<file path="config.mk">
export PLATFORM = asap7
export DESIGN_NAME = intr_ctrl
export DESIGN_NICKNAME = d
export VERILOG_FILES = /design/src/rtl/intc_pkg.sv /design/src/rtl/irq_sync.sv /design/src/rtl/intr_ctrl.sv
export SDC_FILE = /design/constraint.sdc
export NUM_CORES = 1
export LEC_CHECK = 0
export CELL_PAD_IN_SITES_DETAIL_PLACEMENT = 2
export CELL_PAD_IN_SITES_GLOBAL_PLACEMENT = 2
export CORE_MARGIN = 0.5
export CORE_UTILIZATION = 35
export CORNER = BC
export DETAILED_ROUTE_END_ITERATION = 10
export DONT_BUFFER_PORTS = 1
export PLACE_DENSITY_LB_ADDON = 0.1
export SLEW_MARGIN = 10
export SYNTH_ARGS = -nofsm -noshare
export SYNTH_HDL_FRONTEND = slang
export SYNTH_SLANG_ARGS = --single-unit
</file>
<file path="constraint.sdc">
# times in ps, capacitances in fF
create_clock -name clk -period 185 [get_ports clk]
set_input_delay 9.25 -clock clk [delete_from_list [all_inputs] [get_ports clk]]
set_output_delay 9.25 -clock clk [all_outputs]
set_load 2 [all_outputs]
</file>
<file path="src/rtl/intc_pkg.sv">
// Shared definitions for the external-interrupt controller.
//   - intc_state_e   : controller FSM states
//   - EXC_INT        : exception code reported for external interrupts
//   - STATUS_IE_BIT  : CP0 Status global interrupt enable bit
//   - STATUS_IM_BASE : CP0 Status bit of the mask-enable for line 0
package intc_pkg;

  typedef enum logic [1:0] {
    StIdle    = 2'd0,
    StReq     = 2'd1,
    StService = 2'd2
  } intc_state_e;

  localparam logic [4:0]  EXC_INT        = 5'd0;
  localparam int unsigned STATUS_IE_BIT  = 0;
  localparam int unsigned STATUS_IM_BASE = 8;

endpackage

</file>
<file path="src/rtl/irq_sync.sv">
// Single-line interrupt synchronizer.
// Two flops bring the asynchronous peripheral line into the clk domain. With EdgeEn set, a third
// flop turns the synchronized level into a one-cycle rising-edge pulse.
// Ports:
//   clk   : system clock
//   rst_n : asynchronous active-low reset
//   irq   : raw peripheral line
//   sig   : synchronized level (EdgeEn = 0) or rising-edge pulse (EdgeEn = 1)
module irq_sync #(
  parameter bit EdgeEn = 1'b0
) (
  input  logic clk,
  input  logic rst_n,
  input  logic irq,
  output logic sig
);

  logic s1_q, s2_q;

  always_ff @(posedge clk or negedge rst_n) begin
    if (!rst_n) begin
      s1_q <= 1'b0;
      s2_q <= 1'b0;
    end else begin
      s1_q <= irq;
      s2_q <= s1_q;
    end
  end

  if (EdgeEn) begin : g_edge
    logic s3_q;

    always_ff @(posedge clk or negedge rst_n) begin
      if (!rst_n) begin
        s3_q <= 1'b0;
      end else begin
        s3_q <= s2_q;
      end
    end

    assign sig = s2_q & ~s3_q;
  end else begin : g_level
    assign sig = s2_q;
  end

endmodule

</file>
<file path="src/rtl/intr_ctrl.sv">
// External-interrupt controller for the multicycle MIPS core.
// Collects N_IRQ peripheral lines into a pending register, qualifies them with CP0 Status IE and
// per-line mask bits, and raises a held request (lowest index wins) at an instruction boundary.
// The request is held until the controller acknowledges it, or withdrawn if the latched line
// stops being eligible; after acknowledge the block waits in SERVICE until eret.
// Build option: define INTC_EDGE_DETECT_EN for edge-triggered lines (pending set by rising edge,
// cleared by acknowledge). Default build is level mode (pending is the synchronized line).
// Ports:
//   clk, rst_n     : clock, asynchronous active-low reset
//   irq_in         : raw peripheral interrupt lines
//   status         : CP0 Status (bit 0 IE, bit 8+i mask for line i)
//   instr_boundary : controller can accept an interrupt this cycle
//   intr_ack       : controller takes the pending request
//   eret           : eret executing, ends the service window
//   intr_req       : interrupt request to controller
//   cause          : exception code (always Int)
//   irq_id         : index of the line requested or serviced
//   pending        : raw pending bits for Cause.IP
module intr_ctrl
  import intc_pkg::*;
#(
  parameter int unsigned N_IRQ = 6,
  parameter int unsigned ID_W  = (N_IRQ > 1) ? $clog2(N_IRQ) : 1
) (
  input  logic             clk,
  input  logic             rst_n,
  input  logic [N_IRQ-1:0] irq_in,
  input  logic [31:0]      status,
  input  logic             instr_boundary,
  input  logic             intr_ack,
  input  logic             eret,
  output logic             intr_req,
  output logic [4:0]       cause,
  output logic [ID_W-1:0]  irq_id,
  output logic [N_IRQ-1:0] pending
);

`ifdef INTC_EDGE_DETECT_EN
  localparam bit EdgeEn = 1'b1;
`else
  localparam bit EdgeEn = 1'b0;
`endif

  intc_state_e     state_q, state_d;
  logic [ID_W-1:0] irq_id_q, irq_id_d;
  logic [N_IRQ-1:0] line_sig;
  logic [N_IRQ-1:0] pend;
  logic [N_IRQ-1:0] elig;
  logic [ID_W-1:0]  win_id;
  logic             win_vld;
  logic             take;

  // Status bits outside IE and the used mask range are deliberately ignored.
  logic unused_status;
  assign unused_status = ^{status[31:STATUS_IM_BASE+N_IRQ],
                           status[STATUS_IM_BASE-1:STATUS_IE_BIT+1]};

  for (genvar i = 0; i < N_IRQ; i++) begin : g_sync
    irq_sync #(
      .EdgeEn(EdgeEn)
    ) u_irq_sync (
      .clk  (clk),
      .rst_n(rst_n),
      .irq  (irq_in[i]),
      .sig  (line_sig[i])
    );
  end

`ifdef INTC_EDGE_DETECT_EN
  logic [N_IRQ-1:0] pend_q, pend_d, clr;

  // A rising edge landing on the same cycle as the clear keeps the bit set.
  always_comb begin
    clr    = take ? (N_IRQ'(1) << irq_id_q) : '0;
    pend_d = (pend_q & ~clr) | line_sig;
  end

  always_ff @(posedge clk or negedge rst_n) begin
    if (!rst_n) begin
      pend_q <= '0;
    end else begin
      pend_q <= pend_d;
    end
  end

  assign pend = pend_q;
`else
  assign pend = line_sig;
`endif

  assign elig = pend & status[STATUS_IM_BASE +: N_IRQ] & {N_IRQ{status[STATUS_IE_BIT]}};

  // Fixed priority: scan downward so the lowest eligible index is the last written.
  always_comb begin
    win_id  = '0;
    win_vld = 1'b0;
    for (int i = N_IRQ - 1; i >= 0; i--) begin
      if (elig[i]) begin
        win_id  = ID_W'(i);
        win_vld = 1'b1;
      end
    end
  end

  // State register
  always_ff @(posedge clk or negedge rst_n) begin
    if (!rst_n) begin
      state_q  <= StIdle;
      irq_id_q <= '0;
    end else begin
      state_q  <= state_d;
      irq_id_q <= irq_id_d;
    end
  end

  // Next state
  always_comb begin
    state_d  = state_q;
    irq_id_d = irq_id_q;
    unique case (state_q)
      StIdle: begin
        if (win_vld && instr_boundary) begin
          state_d  = StReq;
          irq_id_d = win_id;
        end
      end
      StReq: begin
        // Acknowledge beats withdrawal in the same cycle.
        if (intr_ack) begin
          state_d = StService;
        end else if (!elig[irq_id_q]) begin
          state_d = StIdle;
        end
      end
      StService: begin
        if (eret) begin
          state_d = StIdle;
        end
      end
      default: state_d = StIdle;
    endcase
  end

  // Outputs
  always_comb begin
    intr_req = (state_q == StReq);
    take     = (state_q == StReq) && intr_ack;
  end

  assign irq_id  = irq_id_q;
  assign cause   = EXC_INT;
  assign pending = pend;

endmodule

</file>
==> results of run 1 <==
-- logic make-up (layout without fill, tap and decap cells) --
kind of cell | count (synthesis) | count (layout)
DFF | 17 | 17
and+or+nand+nor | 17 | 17
buffers and inverters | 31 | 59
other | 2 | 22
AOI/OAI and AO/OA | 19 | 19
-- sequential cells by signal (all words and copies together), names as in the netlist --
signal                  count
g_sync.u_irq_sync.sig       6
g_sync.u_irq_sync.s1_q      6
state_q                     2
irq_id                      3
-- area by class of cell --
class	count	area, um2	area share [%]
inverters	19	1.05	6.24
multi-input cells	36	3.99	23.8
well taps	44	1.28	7.63
tie cells	22	0.962	5.72
flip-flops and latches	17	6.44	38.3
repair buffers	36	2.62	15.6
clock buffers	4	0.452	2.69
-- worst min-delay path, stage by stage --
cell and delay (ps):
AO22x1 12, AND3x1 11, OA21x2 15
-- how the worst max path moves through the flow --
stage                                                  start                endpoint  depth (start not counted)
after global placement                 irq_id[1]$_DFFE_PN0P_  state_q[0]$_DFFE_PN0P_                          5
after global routing      g_sync[1].u_irq_sync.sig$_DFF_PN0_   irq_id[2]$_DFFE_PN0P_                          6
after floorplan           g_sync[1].u_irq_sync.sig$_DFF_PN0_   irq_id[0]$_DFFE_PN0P_                          5
after CTS                 g_sync[0].u_irq_sync.sig$_DFF_PN0_   irq_id[2]$_DFFE_PN0P_                          6
final                     g_sync[1].u_irq_sync.sig$_DFF_PN0_   irq_id[2]$_DFFE_PN0P_                          6
after detailed placement               irq_id[1]$_DFFE_PN0P_  state_q[0]$_DFFE_PN0P_                          5
-- synthesized netlist by cell type --
cell,count,share of area [%]
AO22x2,2,2.3
AND3x1,4,2.8
OA211x2,2,1.9
OA222x2,1,1.4
AO22x1,2,2.1
AO21x1,3,2.1
NOR3x1,1,1.3
AO21x2,1,0.81
INVx2,1,0.47
NAND2x1,2,1.4
INVx4,2,1.4
TIELOx1,1,0.35
OA21x2,4,3.3
TIEHIx1,1,0.35
AO32x1,1,0.93
AOI22x1,1,1.2
BUFx2,11,6.4
OR2x2,1,0.70
AOI21x1,1,0.93
INVx3,4,2.3
AND4x2,1,0.93
BUFx6f,1,1.2
AND4x1,5,4.1
AND2x2,3,2.1
DFFASRHQNx1,17,51
OA31x2,1,1.7
INVx1,12,4.2
-- power groups by stage --
stage | logic, uW | clock network, uW | registers [uW]
2_1_floorplan | 59.5 | 0 | 137
3_3_place_gp | 56.3 | 0 | 139
3_5_place_dp | 56.7 | 0 | 139
4_1_cts | 79.4 | 105 | 136
5_1_grt | 84.0 | 109 | 137
6_report | 79.8 | 103 | 136
-- per-layer routing --
layer | vias up | track usage, % | share of wire, %
M3 | 63 | 18.5 | 56
M7 | - | 0 | 0
M2 | 465 | 12.7 | 30
M5 | 0 | 2.75 | 5.0
M6 | 0 | 0 | 0
M4 | 25 | 3.27 | 7.9
M1 | 347 | - | -
-- per-stage QoR --
stage	cell area, um2	total power (uW)
floorplan	13.4	196
global placement	13.7	195
detailed placement	13.7	196
CTS	16.8	320
global route	16.8	330
finish	16.8	319
-- what timing repair did --
| action | in CTS | in global routing |
|---|---|---|
| gates resized for setup | 0 | 0 |
| setup endpoints to repair | 0 | 0 |
| endpoints found under the hold margin | 27 | 0 |
| hold buffers | 36 | 0 |
==> metrics, run 1 <==
commonest non-fill, non-tap cells in the layout=BUFx2 (39), DFFASRHQNx1 (17), TIEHIx1 (17); Total Routing Usage GR=7.72%; routed wl M3=157 um; GRT overflow=0; Syn Std Cell Area=12.5 um2; Syn. warnings=1; DR vias=900; Crit Path Max Fanout=4; num rows=22; TritonCTS Sinks=17; FF-to-FF Start=g_sync[1].u_irq_sync.sig$_DFF_PN0_; core area=35.3 um2; Non-Filler Instances=178; CP Capture Type=flip-flop; clock slew at reported path FFs=23 ps; Worst Max-Slew Pin Slew=53.8 ps; max-cap violations=0; crit-path cells=INVx4 -> AO22x2 -> OA31x2 -> NAND2x1 -> AOI22x1 -> BUFx2; Peak VDD IR=0.00426 V; PwrDens=19,000 nW/um2; P_leak=0.00706 uW; adder-cell area share of the yosys netlist=0%; worst hold path type=input port to flip-flop; worst skew pair latency=33 ps; Hold EP=irq_id[1]$_DFFE_PN0P_; Diodes inserted=0; Nets=178; largest net degree at the start of global routing=18; skew final=2.30 ps; final setup margin=20.9 ps; first drt pass iteration count=2; Logic pwr share=25.0%; CTS max path bufs=2; fillers=260; critical path class=flip-flop to flip-flop; Setup Viol. Count Final=0; die area=48.7 um2; flops & latches, synth=17; compound-cell area share of the yosys netlist=18.6%; Mean Syn Cell Area=0.146 um2; Syn Inst Count=86; area grow syn2layout=34.2%; Top Ports=58; CTS tree=done; Die Ht=6.98 um; root buf cell=BUFx2; vias in the first global route=1,021; min cycle time layout=164 ps; max-slew violation count=0; net load switching power=97.6 uW; setup TNS=0 ps; slew margin rel.=83.2%; final hold violations=0; most common cell after layout, fill and taps aside=BUFx2; Hold Crit Depth=3; postcts setup bufs=0; pre-CTS WS=29.4 ps; Die X=6.98 um; first-pass GRT wire length=453 um; Internal Power=221 uW; Fmax achieved=6090 MHz; Initial Utilization=35.5%; reg2reg end=irq_id[2]$_DFFE_PN0P_; initial drt markers=2; clock power share=32.4%; Crit path largest cell delay=52 ps; WL M4=22 um; GPL Wtd Cong=0.482; WP data required=206 ps; final core utilization=47.6%; Setup crit start kind=flip-flop; WL final=278 um; simple-gate share of the synthesized area=13.3%; CP bufs+invs=2; DRT M2 WL=83 um; vias per cell=5.06; cell total after placement=138; post-DR wirelength/cell=1.56 um; xor-xnor portion of the synthesized cell area=0%; largest family of logic cells by synthesized area=compound AO/OA/AOI/OAI gates; Slowest cell on crit path=DFFASRHQNx1; half-perimeter wire length after placement=173 um; RSZ-0062 raised after global routing=no; DRC=0; Synth cell types=27; IO buf count=0; Seq/Total Area, Yosys=51.5%; hold slack=1.03 ps; Worst Reg-to-Reg Cells=6; sequential power share=42.6%; status=finished clean; setup slack, reg-to-reg=21 ps; CP arrival=185 ps; cts bufs inserted=3; share of layout cells above drive strength 1=47.0%; antenna viol nets, final=0; CP top delay family=compound AO/OA/AOI/OAI gates; hold path startpoint=status[11]; period utilization=88.7%; switching fraction of total power=30.6%; number of H-tree levels=1
(Power assumes the default switching activity.)
==> run 2: changes to the inputs <==
- CORE_UTILIZATION: 35 -> 38
- SKIP_CTS_REPAIR_TIMING: default -> 1
- clock period: 185 -> 200 ps (I/O delays scaled with it)
==> metrics, run 2 (synthesis results as in run 1) <==
critical path class=flip-flop to flip-flop; M2 global-route usage=9.89%; Die Ht=6.74 um; GPL Wtd Cong=0.500; max-cap violations=0; final hold violations=0; num rows=21; largest net degree at the start of global routing=18; core area=32.1 um2; GRT overflow=0; root buf cell=BUFx2; die area=45.4 um2; half-perimeter wire length after placement=174 um; CTS tree=done; global route hottest layer=M3; PwrDens=16,100 nW/um2; RSZ-0062 raised after global routing=no; CP Capture Type=flip-flop; Crit Path Max Fanout=4; Total Routing Usage GR=5.92%; TritonCTS Sinks=17; Peak VDD IR=0.00783 V; Diodes inserted=0; vias per cell=5.28; status=finished clean; min cycle time layout=160 ps; WP data required=221 ps; initial drt markers=13; Fmax achieved=6230 MHz; share of layout cells above drive strength 1=46.6%; DRC=0; first drt pass iteration count=2; WL final=298 um; worst skew pair latency=33 ps; period utilization=80.2%; P_leak=0.00683 uW; CP arrival=182 ps; IO buf count=0; final core utilization=51.4%; antenna viol nets, final=0; Nets=177; vias in the first global route=781; first-pass GRT wire length=315 um; Tot Pwr=267 uW; commonest non-fill, non-tap cells in the layout=BUFx2 (39), DFFASRHQNx1 (17), TIEHIx1 (17); CTS max path bufs=2; post-DR wirelength/cell=1.70 um; number of H-tree levels=1; skew final=2.55 ps; worst hold path type=input port to flip-flop; Worst Max-Slew Pin Slew=56.9 ps; Top Ports=58; Initial Utilization=39.0%; hold slack=1.73 ps; DR vias=924; Die X=6.74 um; max-slew violation count=0; most common cell after layout, fill and taps aside=BUFx2; GRT M4 Usage=2.63%; setup TNS=0 ps; cell total after placement=136; Setup Viol. Count Final=0; slew margin rel.=82.2%; cts bufs inserted=3; Setup crit start kind=flip-flop; grt M3 use=13.4%; area grow syn2layout=31.9%; clock slew at reported path FFs=22 ps; Non-Filler Instances=175
## run 2: cell count changes in the layout (fill, tap and decap cells not counted), sizes merged
cell  delta
BUF      -1
## run 2: cell type report
type                    instances  area (um2)
fillers                       229        15.6
flip-flops and latches         17        6.44
multi-input cells              36        3.99
repair buffers                 35        2.55
well taps                      42        1.22
inverters                      19        1.05
tie cells                      22       0.962
clock buffers                   4       0.292
## run 2: critical path, stage by stage, from the launching register on
cell	delay, ps
DFFASRHQNx1	50
INVx4	11
AO22x2	21
OA31x2	26
NAND2x1	12
AOI22x1	12
BUFx2	15
## run 2: layer usage
layer	routed length [um]	vias to the layer above	share of wire, %
M6	0	0	0
M2	92	495	31
M1	-	345	-
M3	156	54	52
M4	22	30	7.4
M5	27	0	9.1
M7	0	-	0
## run 2: final timing paths
path	cells after the start	startpoint	slack [ps]	end
hold reg to reg	1	g_sync[5].u_irq_sync.s1_q$_DFF_PN0_	32	g_sync[5].u_irq_sync.sig$_DFF_PN0_
max in group asynchronous	3	rst_n	182	state_q[0]$_DFFE_PN0P_
setup reg to reg	6	g_sync[1].u_irq_sync.sig$_DFF_PN0_	40	irq_id[2]$_DFFE_PN0P_
min in group asynchronous	3	rst_n	4	irq_id[1]$_DFFE_PN0P_
setup / recovery	6	g_sync[1].u_irq_sync.sig$_DFF_PN0_	40	irq_id[2]$_DFFE_PN0P_
hold / removal	3	status[0]	2	irq_id[0]$_DFFE_PN0P_
## run 2: metrics by stage
step / setup WS [ps] / area [um2]
2_1_floorplan: 53.6 / 13.4
3_3_place_gp: 47.3 / 13.7
3_5_place_dp: 46.5 / 13.7
4_1_cts: 43.1 / 14.0
5_1_grt: 36.5 / 16.5
6_report: 39.6 / 16.5
## run 2: power by group
part	leakage (uW)	internal, uW	switching, uW
registers	0.00199	114	11.4
clock network	0.000174	26.7	40.1
logic	0.00468	36.4	38.2
total	0.00683	177	89.7
==> run 3: changes to the inputs <==
- CORE_UTILIZATION: 38 -> 32
- clock period: 200 -> 140 ps (I/O delays scaled with it)
==> metrics, run 3 (synthesis results as in run 1) <==
Die Ht=7.26 um; Die X=7.26 um; first-pass GRT wire length=395 um; commonest non-fill, non-tap cells in the layout=BUFx2 (41), DFFASRHQNx1 (17), TIEHIx1 (17); worst hold path type=input port to async pin; Internal Power=281 uW; Logic pwr share=34.5%; clock slew at reported path FFs=21 ps; WL final=297 um; Crit Path Max Fanout=4; status=complete, but fails checks; M2 global-route usage=12.5%; fillers=283; CTS tree=done; die area=52.6 um2; Fmax achieved=6520 MHz; CP top delay family=compound AO/OA/AOI/OAI gates; post-DR wirelength/cell=1.50 um; min cycle time layout=153 ps; FF-to-FF Start=g_sync[0].u_irq_sync.sig$_DFF_PN0_; vias in the first global route=850; core area=38.6 um2; net load switching power=134 uW; CP Capture Type=flip-flop; skew final=2.54 ps; DRC=0; area grow syn2layout=46.6%; Peak VDD IR=0.00526 V; Setup crit start kind=flip-flop; final core utilization=47.6%; Worst Max-Slew Pin Slew=55.5 ps; failing checks=setup timing; IO buf count=0; num rows=23; CP bufs+invs=1; clock power share=22.7%; initial drt markers=12; switching fraction of total power=32.3%; sequential power share=42.9%; cts bufs inserted=3; worst skew pair latency=32 ps; period utilization=110%; pre-CTS WS=-10.7 ps; Initial Utilization=32.5%; TritonCTS Sinks=17; Stages on worst setup path=5; critical path class=flip-flop to flip-flop; largest net degree at the start of global routing=18; GPL Wtd Cong=0.495; Crit path largest cell delay=54 ps; first drt pass iteration count=2; WP data required=161 ps; antenna viol nets, final=0; crit-path cells=INVx4 -> AO22x2 -> OA31x2 -> AND4x1 -> AO21x2; final setup margin=-13.3 ps; Total Routing Usage GR=6.37%; Top Ports=58; Slowest cell on crit path=DFFASRHQNx1; Nets=196; CP arrival=174 ps; Tot Pwr=415 uW; vias per cell=4.89; max-slew violation count=0; slew margin rel.=82.7%; max-cap violations=0; DR vias=968; P_leak=0.00818 uW; number of H-tree levels=1; Worst Reg-to-Reg Cells=5; share of layout cells above drive strength 1=53.3%; root buf cell=BUFx2; reg2reg end=irq_id[0]$_DFFE_PN0P_; most common cell after layout, fill and taps aside=BUFx2; half-perimeter wire length after placement=212 um; GRT M4 Usage=2.88%; CTS max path bufs=2; Setup Viol. Count Final=4; final hold violations=0; GRT overflow=0; PwrDens=22,600 nW/um2; grt M3 use=13.4%; Diodes inserted=0; global route hottest layer=M3; RSZ-0062 raised after global routing=yes; setup slack, reg-to-reg=-13 ps
## run 3: changes by cell type in the layout (fill, tap and decap cells not counted)
cell    previous run  this run
BUFx6f             0         1
BUFx3              0        15
BUFx4f             0         1
BUFx2             39        41
## run 3: per-layer routing
layer / wire [um] / vias up
M6: 0 / 0
M2: 113 / 514
M1: - / 383
M4: 23 / 17
M5: 8 / 0
M7: 0 / -
M3: 151 / 54
## run 3: cell type report
cell class,instances,area (um2),share of cell area (%)
well taps,46,1.34,7.31
repair buffers,54,4.27,23.3
multi-input cells,36,3.99,21.8
inverters,19,1.05,5.72
flip-flops and latches,17,6.44,35.1
tie cells,22,0.962,5.24
clock buffers,4,0.292,1.59
## run 3: stage by stage
step / cell area (um2) / TNS, ps / cells / hold WS (ps)
final: 18.4 / -43.7 / 198 / 0.352
after global routing: 18.4 / -59.1 / 198 / 0.0956
after CTS: 15.4 / -42.3 / 159 / -46.9
after detailed placement: 15.1 / -30.2 / 155 / -9.58
after global placement: 15.1 / -27.8 / 155 / -9.58
after floorplan: 13.4 / -11.3 / 106 / -9.90
## run 3: tightest hold or removal path: stages
cell and delay, ps:
BUFx2 10, BUFx2 11, BUFx2 29
## run 3: worst max path at each step
stage                                  endpoint                               start
after detailed placement  irq_id[0]$_DFFE_PN0P_  g_sync[0].u_irq_sync.sig$_DFF_PN0_
after global routing      irq_id[0]$_DFFE_PN0P_  g_sync[0].u_irq_sync.sig$_DFF_PN0_
after floorplan           irq_id[0]$_DFFE_PN0P_  g_sync[0].u_irq_sync.sig$_DFF_PN0_
final                     irq_id[0]$_DFFE_PN0P_  g_sync[0].u_irq_sync.sig$_DFF_PN0_
after global placement    irq_id[0]$_DFFE_PN0P_  g_sync[0].u_irq_sync.sig$_DFF_PN0_
after CTS                 irq_id[0]$_DFFE_PN0P_  g_sync[0].u_irq_sync.sig$_DFF_PN0_
## run 3: power groups by stage
stage	Sequential [uW]	Combinational, uW	Clock, uW
after floorplan	180	78.7	0
after global placement	182	108	0
after CTS	178	109	96.0
after global routing	179	150	101
final	178	143	94.0
after detailed placement	182	109	0
